<file path="config.mk">
export PLATFORM = asap7
export DESIGN_NAME = bht_fetch_predictor
export DESIGN_NICKNAME = d
export VERILOG_FILES = /design/src/rtl/bht_fetch_predictor.sv
export SDC_FILE = /design/constraint.sdc
export NUM_CORES = 1
export LEC_CHECK = 0
export ABC_AREA = 1
export ABC_CLOCK_PERIOD_IN_PS = 490
export BUFFER_PORTS_ARGS = -buffer_cell BUFx2_ASAP7_75t_R
export CAP_MARGIN = 10
export CORE_MARGIN = 2
export CORE_UTILIZATION = 52
export CORNER = WC
export DETAILED_ROUTE_END_ITERATION = 16
export GPL_TIMING_DRIVEN = 0
export PLACE_DENSITY_LB_ADDON = 0.15
export SKIP_LAST_GASP = 1
export SLEW_MARGIN = 20
export SYNTH_ARGS = -nofsm -noshare
export SYNTH_HDL_FRONTEND = slang
export SYNTH_SLANG_ARGS = --single-unit
</file>
<file path="constraint.sdc">
# times in ps, capacitances in fF
create_clock -name clk -period 490 [get_ports clk]
set_input_delay 98 -clock clk [delete_from_list [all_inputs] [get_ports clk]]
set_output_delay 98 -clock clk [all_outputs]
set_load 1 [all_outputs]
</file>
<file path="src/rtl/bht_fetch_predictor.sv">
// rtl/bht_fetch_predictor.sv - fetch-stage PC select with a saturating-counter branch history table
module bht_fetch_predictor #(
    parameter int ENTRIES = 16,
    parameter int CTR_W   = 2,
    parameter int PC_W    = 16,
    parameter int STAT_W  = 16
) (
    input  logic              clk,
    input  logic              rst,
    input  logic              predict_en,
    input  logic              f_valid,
    input  logic [PC_W-1:0]   f_pc,
    input  logic [3:0]        f_opcode,
    input  logic [2:0]        f_ir_9_11,
    output logic [1:0]        f_sel,
    output logic              f_pred_taken,
    input  logic              r_valid,
    input  logic [PC_W-1:0]   r_pc,
    input  logic [2:0]        r_ir_9_11,
    input  logic [2:0]        r_cc,
    input  logic              r_pred_taken,
    output logic              r_actual_taken,
    output logic              r_mispredict,
    input  logic              stat_clr,
    output logic [STAT_W-1:0] br_count,
    output logic [STAT_W-1:0] miss_count
);

    localparam int INDEX_W = $clog2(ENTRIES);

    localparam logic [3:0] OP_BR   = 4'b0000;
    localparam logic [3:0] OP_JMP  = 4'b1100;
    localparam logic [3:0] OP_TRAP = 4'b1111;

    localparam logic [1:0] SEL_PC2    = 2'b00;
    localparam logic [1:0] SEL_TARGET = 2'b01;
    localparam logic [1:0] SEL_TRAP   = 2'b10;
    localparam logic [1:0] SEL_JMP    = 2'b11;

    // Weakly not-taken: MSB clear, every lower bit set.
    localparam logic [CTR_W-1:0]  CTR_INIT = CTR_W'((1 << (CTR_W - 1)) - 1);
    localparam logic [CTR_W-1:0]  CTR_MAX  = {CTR_W{1'b1}};
    localparam logic [CTR_W-1:0]  CTR_MIN  = {CTR_W{1'b0}};
    localparam logic [STAT_W-1:0] STAT_MAX = {STAT_W{1'b1}};

    logic [CTR_W-1:0]   table_q [ENTRIES];

    logic [INDEX_W-1:0] f_idx;
    logic [INDEX_W-1:0] r_idx;
    logic [CTR_W-1:0]   f_ctr;
    logic [CTR_W-1:0]   r_ctr;
    logic [CTR_W-1:0]   r_ctr_next;
    logic               f_is_br;
    logic               r_trainable;
    logic               train_en;
    logic               actual_taken;
    logic               mispredict;

    // The PC is word-aligned, so bit 0 never carries index information.
    assign f_idx = f_pc[INDEX_W:1];
    assign r_idx = r_pc[INDEX_W:1];

    logic unused_pc_bits;
    assign unused_pc_bits = ^{f_pc[PC_W-1:INDEX_W+1], f_pc[0], r_pc[PC_W-1:INDEX_W+1], r_pc[0]};

    assign f_ctr = table_q[f_idx];
    assign r_ctr = table_q[r_idx];

    assign f_is_br = f_valid && (f_opcode == OP_BR);

    // Fetch-side prediction: unconditional and never-taken encodings are static, the rest read the table.
    always_comb begin
        f_pred_taken = 1'b0;
        if (f_is_br) begin
            if (f_ir_9_11 == 3'b111) begin
                f_pred_taken = 1'b1;
            end else if (f_ir_9_11 == 3'b000) begin
                f_pred_taken = 1'b0;
            end else begin
                f_pred_taken = predict_en && f_ctr[CTR_W-1];
            end
        end
    end

    // Pcmux steering from predecoded opcode and the BR prediction.
    always_comb begin
        f_sel = SEL_PC2;
        if (f_valid) begin
            unique case (f_opcode)
                OP_BR:   f_sel = f_pred_taken ? SEL_TARGET : SEL_PC2;
                OP_TRAP: f_sel = SEL_TRAP;
                OP_JMP:  f_sel = SEL_JMP;
                default: f_sel = SEL_PC2;
            endcase
        end
    end

    // Resolution outcome and flush request for the pipeline.
    always_comb begin
        actual_taken = r_valid && (|(r_ir_9_11 & r_cc));
        mispredict   = r_valid && (actual_taken != r_pred_taken);
    end

    assign r_actual_taken = actual_taken;
    assign r_mispredict   = mispredict;

    // Only conditional BRs carry information worth learning.
    assign r_trainable = (r_ir_9_11 != 3'b000) && (r_ir_9_11 != 3'b111);
    assign train_en    = r_valid && r_trainable;

    // Saturating step of the resolving entry's counter toward the actual outcome.
    always_comb begin
        r_ctr_next = r_ctr;
        if (actual_taken) begin
            if (r_ctr != CTR_MAX) begin
                r_ctr_next = r_ctr + CTR_W'(1);
            end
        end else begin
            if (r_ctr != CTR_MIN) begin
                r_ctr_next = r_ctr - CTR_W'(1);
            end
        end
    end

    // Table training; fetch reads the old value on a same-index collision since there is no bypass.
    always_ff @(posedge clk or posedge rst) begin
        if (rst) begin
            for (int i = 0; i < ENTRIES; i++) begin
                table_q[i] <= CTR_INIT;
            end
        end else if (train_en) begin
            table_q[r_idx] <= r_ctr_next;
        end
    end

    // Saturating performance counters; clear wins over a coincident increment.
    always_ff @(posedge clk or posedge rst) begin
        if (rst) begin
            br_count   <= '0;
            miss_count <= '0;
        end else if (stat_clr) begin
            br_count   <= '0;
            miss_count <= '0;
        end else if (r_valid) begin
            if (br_count != STAT_MAX) begin
                br_count <= br_count + STAT_W'(1);
            end
            if (mispredict && (miss_count != STAT_MAX)) begin
                miss_count <= miss_count + STAT_W'(1);
            end
        end
    end

endmodule

</file>
# --- Yosys cells after proc, flatten, opt, wreduce, memory -nomap -nowiden ---
# Index checks and enable logic that the tools add are counted.
totals:
  word_cells: 78
  regBits: 64
  in_bits: 52
  output_inout_bits: 37
classes:
  n_reduce_logical: 18
  mux: 24
  bitwise: 3
  add_sub_neg: 4
  order_cmp: 3
  n_eq_ne: 8
op_table:
  columns: ["cell", "count"]
  rows:
  - ["$mux 16", 6]
  - ["$add 16x1->16 const B", 2]
  - ["$bwmux 32", 1]
  - ["$ne 16x16->1 const B", 2]
  - ["$mux 2", 9]
  - ["$bmux 2 s4", 2]
  - ["$ge 5x5->1 const B", 2]
  - ["$not 4->5", 2]
  - ["$demux 2 s4", 1]
  - ["$eq 4x4->1 const B", 2]
  - ["$logic_and 1x1->1", 8]
  - ["$reduce_bool 2->1", 4]
  - ["$pmux 2 s3", 1]
  - ["$lt 5x1->1 const B", 1]
  - ["$logic_not 4->1", 1]
  - ["$mux 1", 4]
  - ["$reduce_and 2->1", 2]
  - ["$and 3x3->3", 1]
  - ["$eq 3x3->1 const B", 1]
  - ["$logic_not 3->1", 1]
  - ["$ne 3x3->1 const B", 1]
  - ["$reduce_bool 3->1", 1]
  - ["$reduce_or 3->1", 1]
  - ["$add 2x1->2 const B", 1]
  - ["other kinds (3)", 3]

# --- Logic depth before layout (Yosys ltp) ---
# Gate-level depths: netlist (run 1).
logic_depth:
  ltp_word: 11
  depth_mapped: 10
  depth_no_buf: 9

# --- Least setup slack after synthesis (run 1) ---
# Ideal clock, no wire load.
synth_timing:
  kind: "in2out"
  startpoint: "input f_pc[1]"
  endpoint: "output f_sel[0]"
  t_arrival_ps: 367.2
  path_buffers: 1
  path_stages: 9
  t_required_ps: 392.0
  path_slack_ps: 24.8
  cell_sequence: "BUFx2 -> INVx1 -> OA21x2 -> AOI21x1 -> NAND2x1 -> OAI21x1 -> AOI21x1 -> AOI21x1 -> OAI21x1"
synth_between:
  elab_chain_cells: 11
synth_rtl:
  columns: ["element", "line_no", "source"]
  rows:
  - ["from (decl)", "12", "input logic [PC_W-1:0] f_pc,"]
  - ["$not 4->5 (not written as such)", "66", "assign f_ctr = table_q[f_idx];"]
  - ["$bmux 2 s4", "66", null]
  - ["$mux 2 (not written as such) (2 in a row)", "66", null]
  - ["$logic_and 1x1->1", "80", "f_pred_taken = predict_en && f_ctr[CTR_W-1];"]
  - ["$mux 1", "77", "end else if (f_ir_9_11 == 3'b000) begin"]
  - ["$mux 1", "75", "if (f_ir_9_11 == 3'b111) begin"]
  - ["$mux 1", "74", "if (f_is_br) begin"]
  - ["$mux 1", "90", "OP_BR: f_sel = f_pred_taken ? SEL_TARGET : SEL_PC2;"]
  - ["$pmux 2 s3", "89", "unique case (f_opcode)"]
  - ["$mux 2", "88", "if (f_valid) begin"]
  - ["to (decl)", "15", "output logic [1:0] f_sel,"]
# Every way passes these cells. The select of a mux whose other input is x is not followed.

# --- Worst setup path in the final report (run 1) ---
layout_timing:
  startpoint: "register table_q[1] (netlist name)"
  endpoint: "output f_sel[0]"
layout_between:
  elab_chain_cells: 10
layout_rtl:
  columns: ["element", "line_no", "source"]
  rows:
  - ["from (decl)", "46", "logic [CTR_W-1:0] table_q [ENTRIES];"]
  - ["from (signal, indexed assignment)", "132", "table_q[r_idx] <= r_ctr_next;"]
  - ["$bmux 2 s4", "66", null]
  - ["$mux 2 (not written as such) (2 in a row)", "66", null]
  - ["$logic_and 1x1->1", "80", null]
  - ["$mux 1", "77", null]
  - ["$mux 1", "75", null]
  - ["$mux 1", "74", null]
  - ["$mux 1", "90", null]
  - ["$pmux 2 s3", "89", null]
  - ["$mux 2", "88", null]
# Every way passes these cells. The select of a mux whose other input is x is not followed.

==> results of run 1 <==
## synthesized netlist by cell type, drive strengths merged (11+ instances only)
| cell | instances |
|---|---|
| NOR2 | 51 |
| AOI21 | 55 |
| AND2 | 44 |
| INV | 106 |
| NAND3 | 19 |
| AND3 | 15 |
| OA21 | 11 |
| BUF | 14 |
| OR3 | 11 |
| AO21 | 27 |
| DFFASRHQN | 64 |
| NAND2 | 74 |
| OAI21 | 30 |
## timing repair
| item | in CTS | in global routing |
|---|---|---|
| endpoints found under the setup margin | 10 | 3 |
| setup buffers | 7 | 0 |
| resized for setup | 5 | 1 |
| pin swaps | 2 | 0 |
## flip-flops by register name, summed over array words and instances, names as in the netlist
name / flops
miss_count: 16
br_count: 16
table_q: 32
## worst max-delay path, delay by kind of cell (launching register included)
kind	cells	cell delay [ps]
buffers and inverters	2	51
flip-flops	1	101
AND/OR/NAND/NOR	1	21
AO/OA/AOI/OAI	6	134
## cell families (layout without fill, tap and decap cells)
group | count (synthesis) | count (layout) | share of synthesized area [%]
compound gates | 137 | 137 | 22.1
xor+xnor | 4 | 4 | 0.911
buf+inv | 120 | 203 | 9.32
flops | 64 | 64 | 34.5
other cells | 1 | 64 | 0.0621
simple gates | 230 | 230 | 33.1
## layer usage
layer  up-vias  GRT usage [%]  share of wire (%)
M1        1990              -                  -
M2        2834           15.6                 38
M3         241           15.3                 50
M4          34           3.34                9.9
M5           0           1.77                2.2
M6           0              0                  0
M7           -              0                  0
## power by group
part           internal [mW]  switching, mW  total (mW)  leakage (nW)
Clock                 0.0448         0.0407      0.0856          26.6
Combinational         0.0489         0.0652       0.115           680
Sequential             0.119         0.0163       0.135           148
## path summary, 6_finish.rpt
check	end	startpoint	slack, ps	cells past startpoint
min in group clk	br_count[10]	stat_clr	68	3
min	table_q[7]	rst	18	2
max in group asynchronous	table_q[24]	rst	363	3
max reg2reg	br_count[5]	br_count[0]	20	9
min reg2reg	miss_count[4]	miss_count[4]	84	1
max	f_sel[0]	table_q[1]	-7	9
## cell type report
class | instances | area (um^2) | area share, %
sequential | 64 | 24.3 | 29.3
multi-input combinational | 371 | 39.6 | 47.8
timing repair buffer | 69 | 5.54 | 6.68
inverter | 106 | 5.02 | 6.05
tap | 84 | 2.45 | 2.95
clock buffer | 14 | 1.59 | 1.92
buffer | 14 | 1.65 | 1.99
tie | 64 | 2.80 | 3.38
## through the flow
stage | util [%] | total power, mW
2_1_floorplan | - | 0.230
3_3_place_gp | 61.1 | 0.247
5_1_grt | 63.3 | 0.349
3_5_place_dp | 61.6 | 0.250
6_report | 63.3 | 0.336
4_1_cts | 63.2 | 0.337
==> impl_results.md, run 1 <==
- Status: finished with violations
- Violated checks: negative setup slack
- Detail Placement HPWL: between 1000 and 1500 um
- DR DRC count: 0
- Worst-Skew Late Latency: 92 ps
- Setup CP Type: reg -> out
- Via count: 5,099
- Maxcap violations: 0
- Fmax: 2010 MHz
- Setup Skew: 6.27 ps
- CTS buffer count: 9
- Post-synthesis cell type count: 35
- Commonest non-fill, non-tap cell in the layout: INVx1
- RSZ-0062 raised after global routing: true
- Leading area contributor after synthesis: DFFASRHQNx1
- Most used flip-flop cell after synthesis: DFFASRHQNx1
- N_diodes: 0
- Slew Limit Headroom: 60.5%
- Final WS setup: -6.71 ps
- DRT Wirelength: 1450 um
- Average size of a mapped cell: around 0.13 um^2
- Wire length on M2: 546 um
- Fillers: 743
- Synth warnings: 1
- Crit-path cells: INVx2 -> OA21x2 -> AOI21x1 -> NAND2x1 -> OAI21x1 -> AOI21x1 -> AOI21x1 -> OAI21x1 -> BUFx2
- Leakage: ~850 nW
- Clk sink count: 64
- PortBufs: 60
- Vias per cell: roughly 6.5
- Tcrit/Tclk final: 101%
- CTS clk-pin slew, worst paths: about 30 ps
- Wire length on M4: 144 um
- Async set or reset register ratio after synthesis: 100%
- Area growth syn-to-layout: 17.7%
- VDD IR max: 0.00193 V
- Power Dens Cells: 4050 mW/mm^2
- Pre-antenna DRT Iters: 4
- Largest net degree at the start of global routing: 28
- Worst Hold Margin: 18.3 ps
- CTS tree: built
- M3 Wirelength: 723 um
- Crit path DAT: around 400 ps
- Placed cell area: 80.7 um^2
- CP most frequent cell: AOI21x1
- WP data required: slightly below 400 ps
- Die outline width: 15.6 um
- Slowest Stage Delay on Critical Path: 101 ps
- Slowest CP cell: DFFASRHQNx1
- Nets@finish: 751
- # H-tree levels: 3
- Max Slew Vio Count: 0
- Setup crit end kind: primary output
- WL per Instance: 1.84 um
- Post-Syn Area: 70.4 um^2
- Design Area, Final: roughly 83 um^2
- Register bit total from synthesis: 64
- First-pass GRT wire length: ~2400 um
- Die height: 15.6 um
- Most frequent cells in the layout: 89 x INVx1, 75 x BUFx2, 65 x NAND2x1
- Worst-case clock buffer depth: 2
- Worst Hold Class: in -> async
- Seq/Total Area, Yosys: about 34%
- Vias in the first global route: 4,878
- Slew @ Worst Pin: 126 ps
- Placed cells: 765
- Setup violations, final: 2
- Post-Layout Cell Count: just under 800
- Synth area leaders: DFFASRHQNx1 34%, AOI21x1 9.1%, NAND2x1 8.1%, INVx1 5.8%, AND2x2 5.3%
- Total track usage: 7.41%
- Post-synth top area share: 34.5%
- Routability congestion estimate: 0.550
- Post-route setup TNS: -11.1 ps
- I/O pin total: 89
- Fin crit period: roughly 500 ps
- Crit Path Max Fanout: 2
- Post-DRT Antenna Nets: 0
- Initial Util: 53.7%
- Hold Fails Final Rpt: 0
- DR iter-0 viols: 77
- Root buf cell: BUFx4
- Rows: 42
- Pre-CTS setup slack: -32.5 ps
- Startpoint types: flip-flop
- Die Area: 245 um^2
- Core ar.: 131 um^2
- # hold bufs at CTS: 0
- Grt ovf: 0
- Post-synthesis cell count: about 560
- Share of post-route cells with drive strength above 1: 27.6%
(Power assumes the default switching activity.)
==> run 2: changes to the inputs <==
ABC_CLOCK_PERIOD_IN_PS = not set   (was 490)
CORE_ASPECT_RATIO = 1.2   (was not set)
==> impl_results.md, run 2 (synthesized netlist as in run 1, its figures left out) <==
- Crit path DAT: 403 ps
- Startpoint types: flip-flop
- RSZ-0062 raised after global routing: true
- Share of post-route cells with drive strength above 1: 27.8%
- Setup crit end kind: primary output
- Setup violations, final: 2
- Area growth syn-to-layout: 18.6%
- Initial Util: a little over half
- Total power: 0.347 mW
- Wire length on M2: 498 um
- Grt ovf: 0
- Design Area, Final: 83.5 um^2
- Max Slew Vio Count: 0
- Vias in the first global route: between 4,000 and 5,000
- Final WS setup: -10.9 ps
- Clock power share: 27.9%
- Wire length on M4: around 180 um
- # H-tree levels: 3
- WP buf/inv: 2
- Tcrit/Tclk final: 102%
- Flop pwr share: 39.1%
- VDD IR max: 0.00201 V
- Total track usage: roughly 7.4%
- Worst-Skew Late Latency: 93 ps
- Rows: 46
- Crit Path Max Fanout: 2
- Most frequent cells in the layout: 89 x INVx1, 73 x BUFx2, 65 x NAND2x1
- Crit-path cells: INVx2 -> OA21x2 -> AOI21x1 -> NAND2x1 -> OAI21x1 -> AOI21x1 -> AOI21x1 -> OAI21x1 -> BUFx2
- Post-DRT Antenna Nets: 0
- Setup Skew: 6.52 ps
- Largest net degree at the start of global routing: 29
- Biggest regs: table_q (32), br_count (16), miss_count (16)
- Biggest register: table_q
- Slowest CP cell: DFFASRHQNx1
- Final Util: 63.8%
- Fin crit period: 501 ps
- Die outline width: 14.6 um
- Slowest Stage Delay on Critical Path: 103 ps
- CTS buffer count: 9
- Slew Limit Headroom: approximately three fifths
- Pre-antenna DRT Iters: 4
- N_diodes: 0
- CTS tree: built
- Fillers: 718
- Violated checks: negative setup slack
- Core ar.: 131 um^2
- Commonest non-fill, non-tap cell in the layout: INVx1
- Top Family by Delay on Critical Path: compound AO/OA/AOI/OAI gates
- Vias per cell: 6.31
- DRT Wirelength: 1460 um
- Clk sink count: 64
- Status: finished with violations
- CTS clk-pin slew, worst paths: 32 ps
- Via count: between 5,000 and 6,000
- Root buf cell: BUFx4
- M3 Wirelength: ~750 um
- Max reg flops: 32
- CP most frequent cell: AOI21x1
- Pre-CTS setup slack: -31.1 ps
- Logic gate share of total power: 33.1%
- Routability congestion estimate: 0.541
- Post-Layout Cell Count: 796
- Slew @ Worst Pin: 129 ps
- Switch Pwr: 0.126 mW
- PortBufs: 60
- Worst Hold Class: in -> async
- Power Internal: approximately 0.22 mW
- WL per Instance: roughly 1.8 um
- Nets@finish: roughly 750
- Worst-case clock buffer depth: 2
- Placed cell area: 80.9 um^2
- Detail Placement HPWL: 1180 um
- Register-to-register setup slack: 18 ps
- I/O pin total: 89
- First-pass GRT wire length: about 2400 um
- DR DRC count: 0
- Die height: 16.7 um
- DR iter-0 viols: 63
- Leakage: roughly 860 nW
- Sw Ratio: approximately 36%
- Maxcap violations: 0
- Power Dens Cells: 4150 mW/mm^2
- Setup CP Type: reg -> out
- Fmax: 2000 MHz
- Placed cells: 773
- WP data required: just under 400 ps
- Hold Fails Final Rpt: 0
- Die Area: 245 um^2
## run 2: cell count changes in the layout (fill, tap and decap cells not counted), sizes merged
cell,delta
INV,+3
BUF,-1
## run 2: layout make-up
| type | instances | area [um^2] | share of cell area, % |
|---|---|---|---|
| Sequential cell | 64 | 24.3 | 29.1 |
| Inverter | 106 | 5.02 | 6.01 |
| Buffer | 14 | 1.65 | 1.97 |
| Clock buffer | 13 | 1.68 | 2.01 |
| Timing Repair Buffer | 69 | 5.54 | 6.64 |
| Tap cell | 92 | 2.68 | 3.21 |
| Tie cell | 64 | 2.80 | 3.35 |
| Multi-Input combinational cell | 371 | 39.6 | 47.5 |
| Clock inverter | 3 | 0.248 | 0.297 |
## run 2: repair_timing
| action | CTS | global route |
|---|---|---|
| pin swaps | 1 | 0 |
| hold buffers | 0 | 0 |
| setup buffers | 2 | 5 |
| endpoints found under the setup margin | 10 | 6 |
| resized for setup | 2 | 4 |
## run 2: final timing paths
| check | cells past startpoint | from | endpoint |
|---|---|---|---|
| max reg2reg | 9 | br_count[1] | br_count[5] |
| max in group asynchronous | 4 | rst | table_q[12] |
| min reg2reg | 1 | miss_count[4] | miss_count[4] |
| min in group clk | 3 | stat_clr | br_count[10] |
| max | 9 | table_q[1] | f_sel[0] |
| min | 2 | rst | miss_count[0] |
## run 2: worst reg2reg max path: stages, from the launching register on
cell and delay [ps]:
DFFASRHQNx1 116, NOR2x2 36, AND3x1 53, INVx1 28, NOR2x1 43, NAND2x1 33
AOI21x1 25, BUFx3 51, AND2x2 41, AO21x1 22
## run 2: power by group through the flow
stage,Combinational (mW),Clock (mW),Sequential [mW]
2_1_floorplan,0.0950,0,0.135
3_3_place_gp,0.108,0,0.138
3_5_place_dp,0.112,0,0.139
4_1_cts,0.113,0.0981,0.136
5_1_grt,0.121,0.103,0.137
6_report,0.115,0.0966,0.135
## run 2: stage by stage
step | hold slack, ps | TNS (ps)
2_1_floorplan | 79.0 | 0
3_3_place_gp | 82.1 | -613
3_5_place_dp | 82.0 | -642
4_1_cts | 11.4 | -38.5
5_1_grt | 7.87 | -56.9
6_report | 13.9 | -15.7
## run 2: per-layer routing
layer  track usage (%)  vias up  share of wire [%]
M7                   0        -                  0
M4                3.37       31                 12
M6                   0        0                  0
M1                   -     1992                  -
M5                1.65        0                2.1
M2                15.0     2726                 34
M3                15.8      274                 52
==> run 3: changes to the inputs <==
REMOVE_ABC_BUFFERS = 1   (was not set)
==> impl_results.md, run 3 (synthesized netlist as in run 1, its figures left out) <==
- Largest net degree at the start of global routing: 30
- PortBufs: 64
- Nets@finish: 760
- Biggest regs: table_q (32), br_count (16), miss_count (16)
- Worst-case clock buffer depth: 2
- Vias per cell: 6.34
- CTS buffer count: 9
- WL per Instance: 1.81 um
- Total power: between 0.3 and 0.4 mW
- Die outline width: approximately 15 um
- Grt ovf: 0
- Post-route setup TNS: -13.9 ps
- Die height: 16.7 um
- Area of the multi-input gates: 39.6 um^2
- Clk sink count: 64
- Hold Fails Final Rpt: 0
- Crit path DAT: 402 ps
- CP most frequent cell: AOI21x1
- Setup crit end kind: primary output
- Most frequent cells in the layout: 88 x INVx1, 82 x BUFx2, 65 x NAND2x1
- DR DRC count: 0
- Routability congestion estimate: 0.545
- Status: finished with violations
- CTS tree: built
- Fillers: 724
- Crit-path cells: INVx2 -> OA21x2 -> AOI21x1 -> NAND2x1 -> OAI21x1 -> AOI21x1 -> AOI21x1 -> OAI21x1 -> BUFx2
- Slew Limit Headroom: 55.4%
- Rows: 46
- Tcrit/Tclk final: 102%
- Initial Util: 53.8%
- Commonest non-fill, non-tap cell in the layout: INVx1
- Final WS setup: -10.3 ps
- Via count: 5,094
- Max reg flops: 32
- Slowest Stage Delay on Critical Path: 100 ps
- # hold bufs at CTS: 0
- Vias in the first global route: 4,915
- CTS clk-pin slew, worst paths: 32 ps
- Die Area: 245 um^2
- Pre-antenna DRT Iters: 4
- Register Area: 24.3 um^2
- Max Slew Vio Count: 0
- Design Area, Final: 83.7 um^2
- Root buf cell: BUFx4
- Setup Skew: roughly 6.6 ps
- Worst Hold Margin: 16.5 ps
- Detail Placement HPWL: 1160 um
- Startpoint types: flip-flop
- Violated checks: negative setup slack
- Power Dens Cells: 4050 mW/mm^2
- Fin crit period: around 500 ps
- First-pass GRT wire length: approximately 2400 um
- VDD IR max: roughly 0.0019 V
- RSZ-0062 raised after global routing: true
- Worst Hold Class: in -> async
- Core ar.: 131 um^2
- Setup violations, final: 2
- Worst-Skew Late Latency: 92 ps
- Setup CP Type: reg -> out
- Share of post-route cells with drive strength above 1: between 20% and 30%
- Slowest CP cell: DFFASRHQNx1
- DRT Wirelength: about 1500 um
- Top Family by Delay on Critical Path: compound AO/OA/AOI/OAI gates
- # H-tree levels: 3
- I/O pin total: 89
- Leakage: 864 nW
- Biggest register: table_q
- N_diodes: 0
- DR iter-0 viols: 66
- Area growth syn-to-layout: 18.9%
- Post-DRT Antenna Nets: 0
- WP buf/inv: 2
- Crit Path Max Fanout: 2
- Placed cell area: 80.5 um^2
- Slew @ Worst Pin: roughly 140 ps
- Total track usage: about 7.3%
- Maxcap violations: 0
- WP data required: 392 ps
- Fmax: 2000 MHz
-- run 3: changes by cell type in the layout (fill, tap and decap cells not counted) --
cell,change
INVx1,-1
NOR2x2,-1
INVx3,+1
BUFx8,-1
NOR2x1,+1
BUFx2,+9
INVx4,-1
BUFx6f,+4
BUFx10,-1
BUFx12f,-2
-- run 3: area by class of cell --
cell class / instances / area share [%]
Tap cell: 92 / 3.21
Inverter: 106 / 6.03
Tie cell: 64 / 3.34
Clock buffer: 13 / 1.72
Clock inverter: 2 / 0.192
Sequential cell: 64 / 29.0
Multi-Input combinational cell: 371 / 47.3
Timing Repair Buffer: 92 / 9.27
-- run 3: timing repair --
item	in CTS	in global routing
setup buffers	9	11
pin swaps	3	2
endpoints found under the setup margin	29	28
resized for setup	6	0
endpoints found under the hold margin	0	0
-- run 3: final timing paths --
check	start	endpoint	slack, ps	cells past startpoint
min reg2reg	miss_count[4]	miss_count[4]	83	1
max	table_q[1]	f_sel[0]	-10	9
max in group asynchronous	rst	table_q[30]	327	4
min	rst	miss_count[2]	16	2
min in group clk	stat_clr	br_count[15]	70	2
max reg2reg	miss_count[1]	miss_count[5]	19	9
-- run 3: report_power, final --
part | leakage, nW | switching (mW) | internal, mW | total, mW
Clock | 26.8 | 0.0432 | 0.0423 | 0.0856
Sequential | 148 | 0.0165 | 0.119 | 0.135
Combinational | 688 | 0.0660 | 0.0514 | 0.118
-- run 3: routing by layer --
layer | track usage, % | wire length, um | part of all wire (%) | vias up
M7 | 0 | 0 | 0 | -
M6 | 0 | 0 | 0 | 0
M5 | 1.50 | 30 | 2.1 | 0
M4 | 3.12 | 166 | 11 | 28
M3 | 15.7 | 763 | 52 | 260
M2 | 15.0 | 496 | 34 | 2797
M1 | - | - | - | 2009
-- run 3: stage by stage --
step                worst slack (ps)  utilization, %  std cells
finish                         -10.3            64.0        804
global route                   -36.8            64.0        804
CTS                            -15.0            63.4        793
detailed placement              -104            61.5        769
global placement                -183            60.3        761
floorplan                      -41.4               -        605
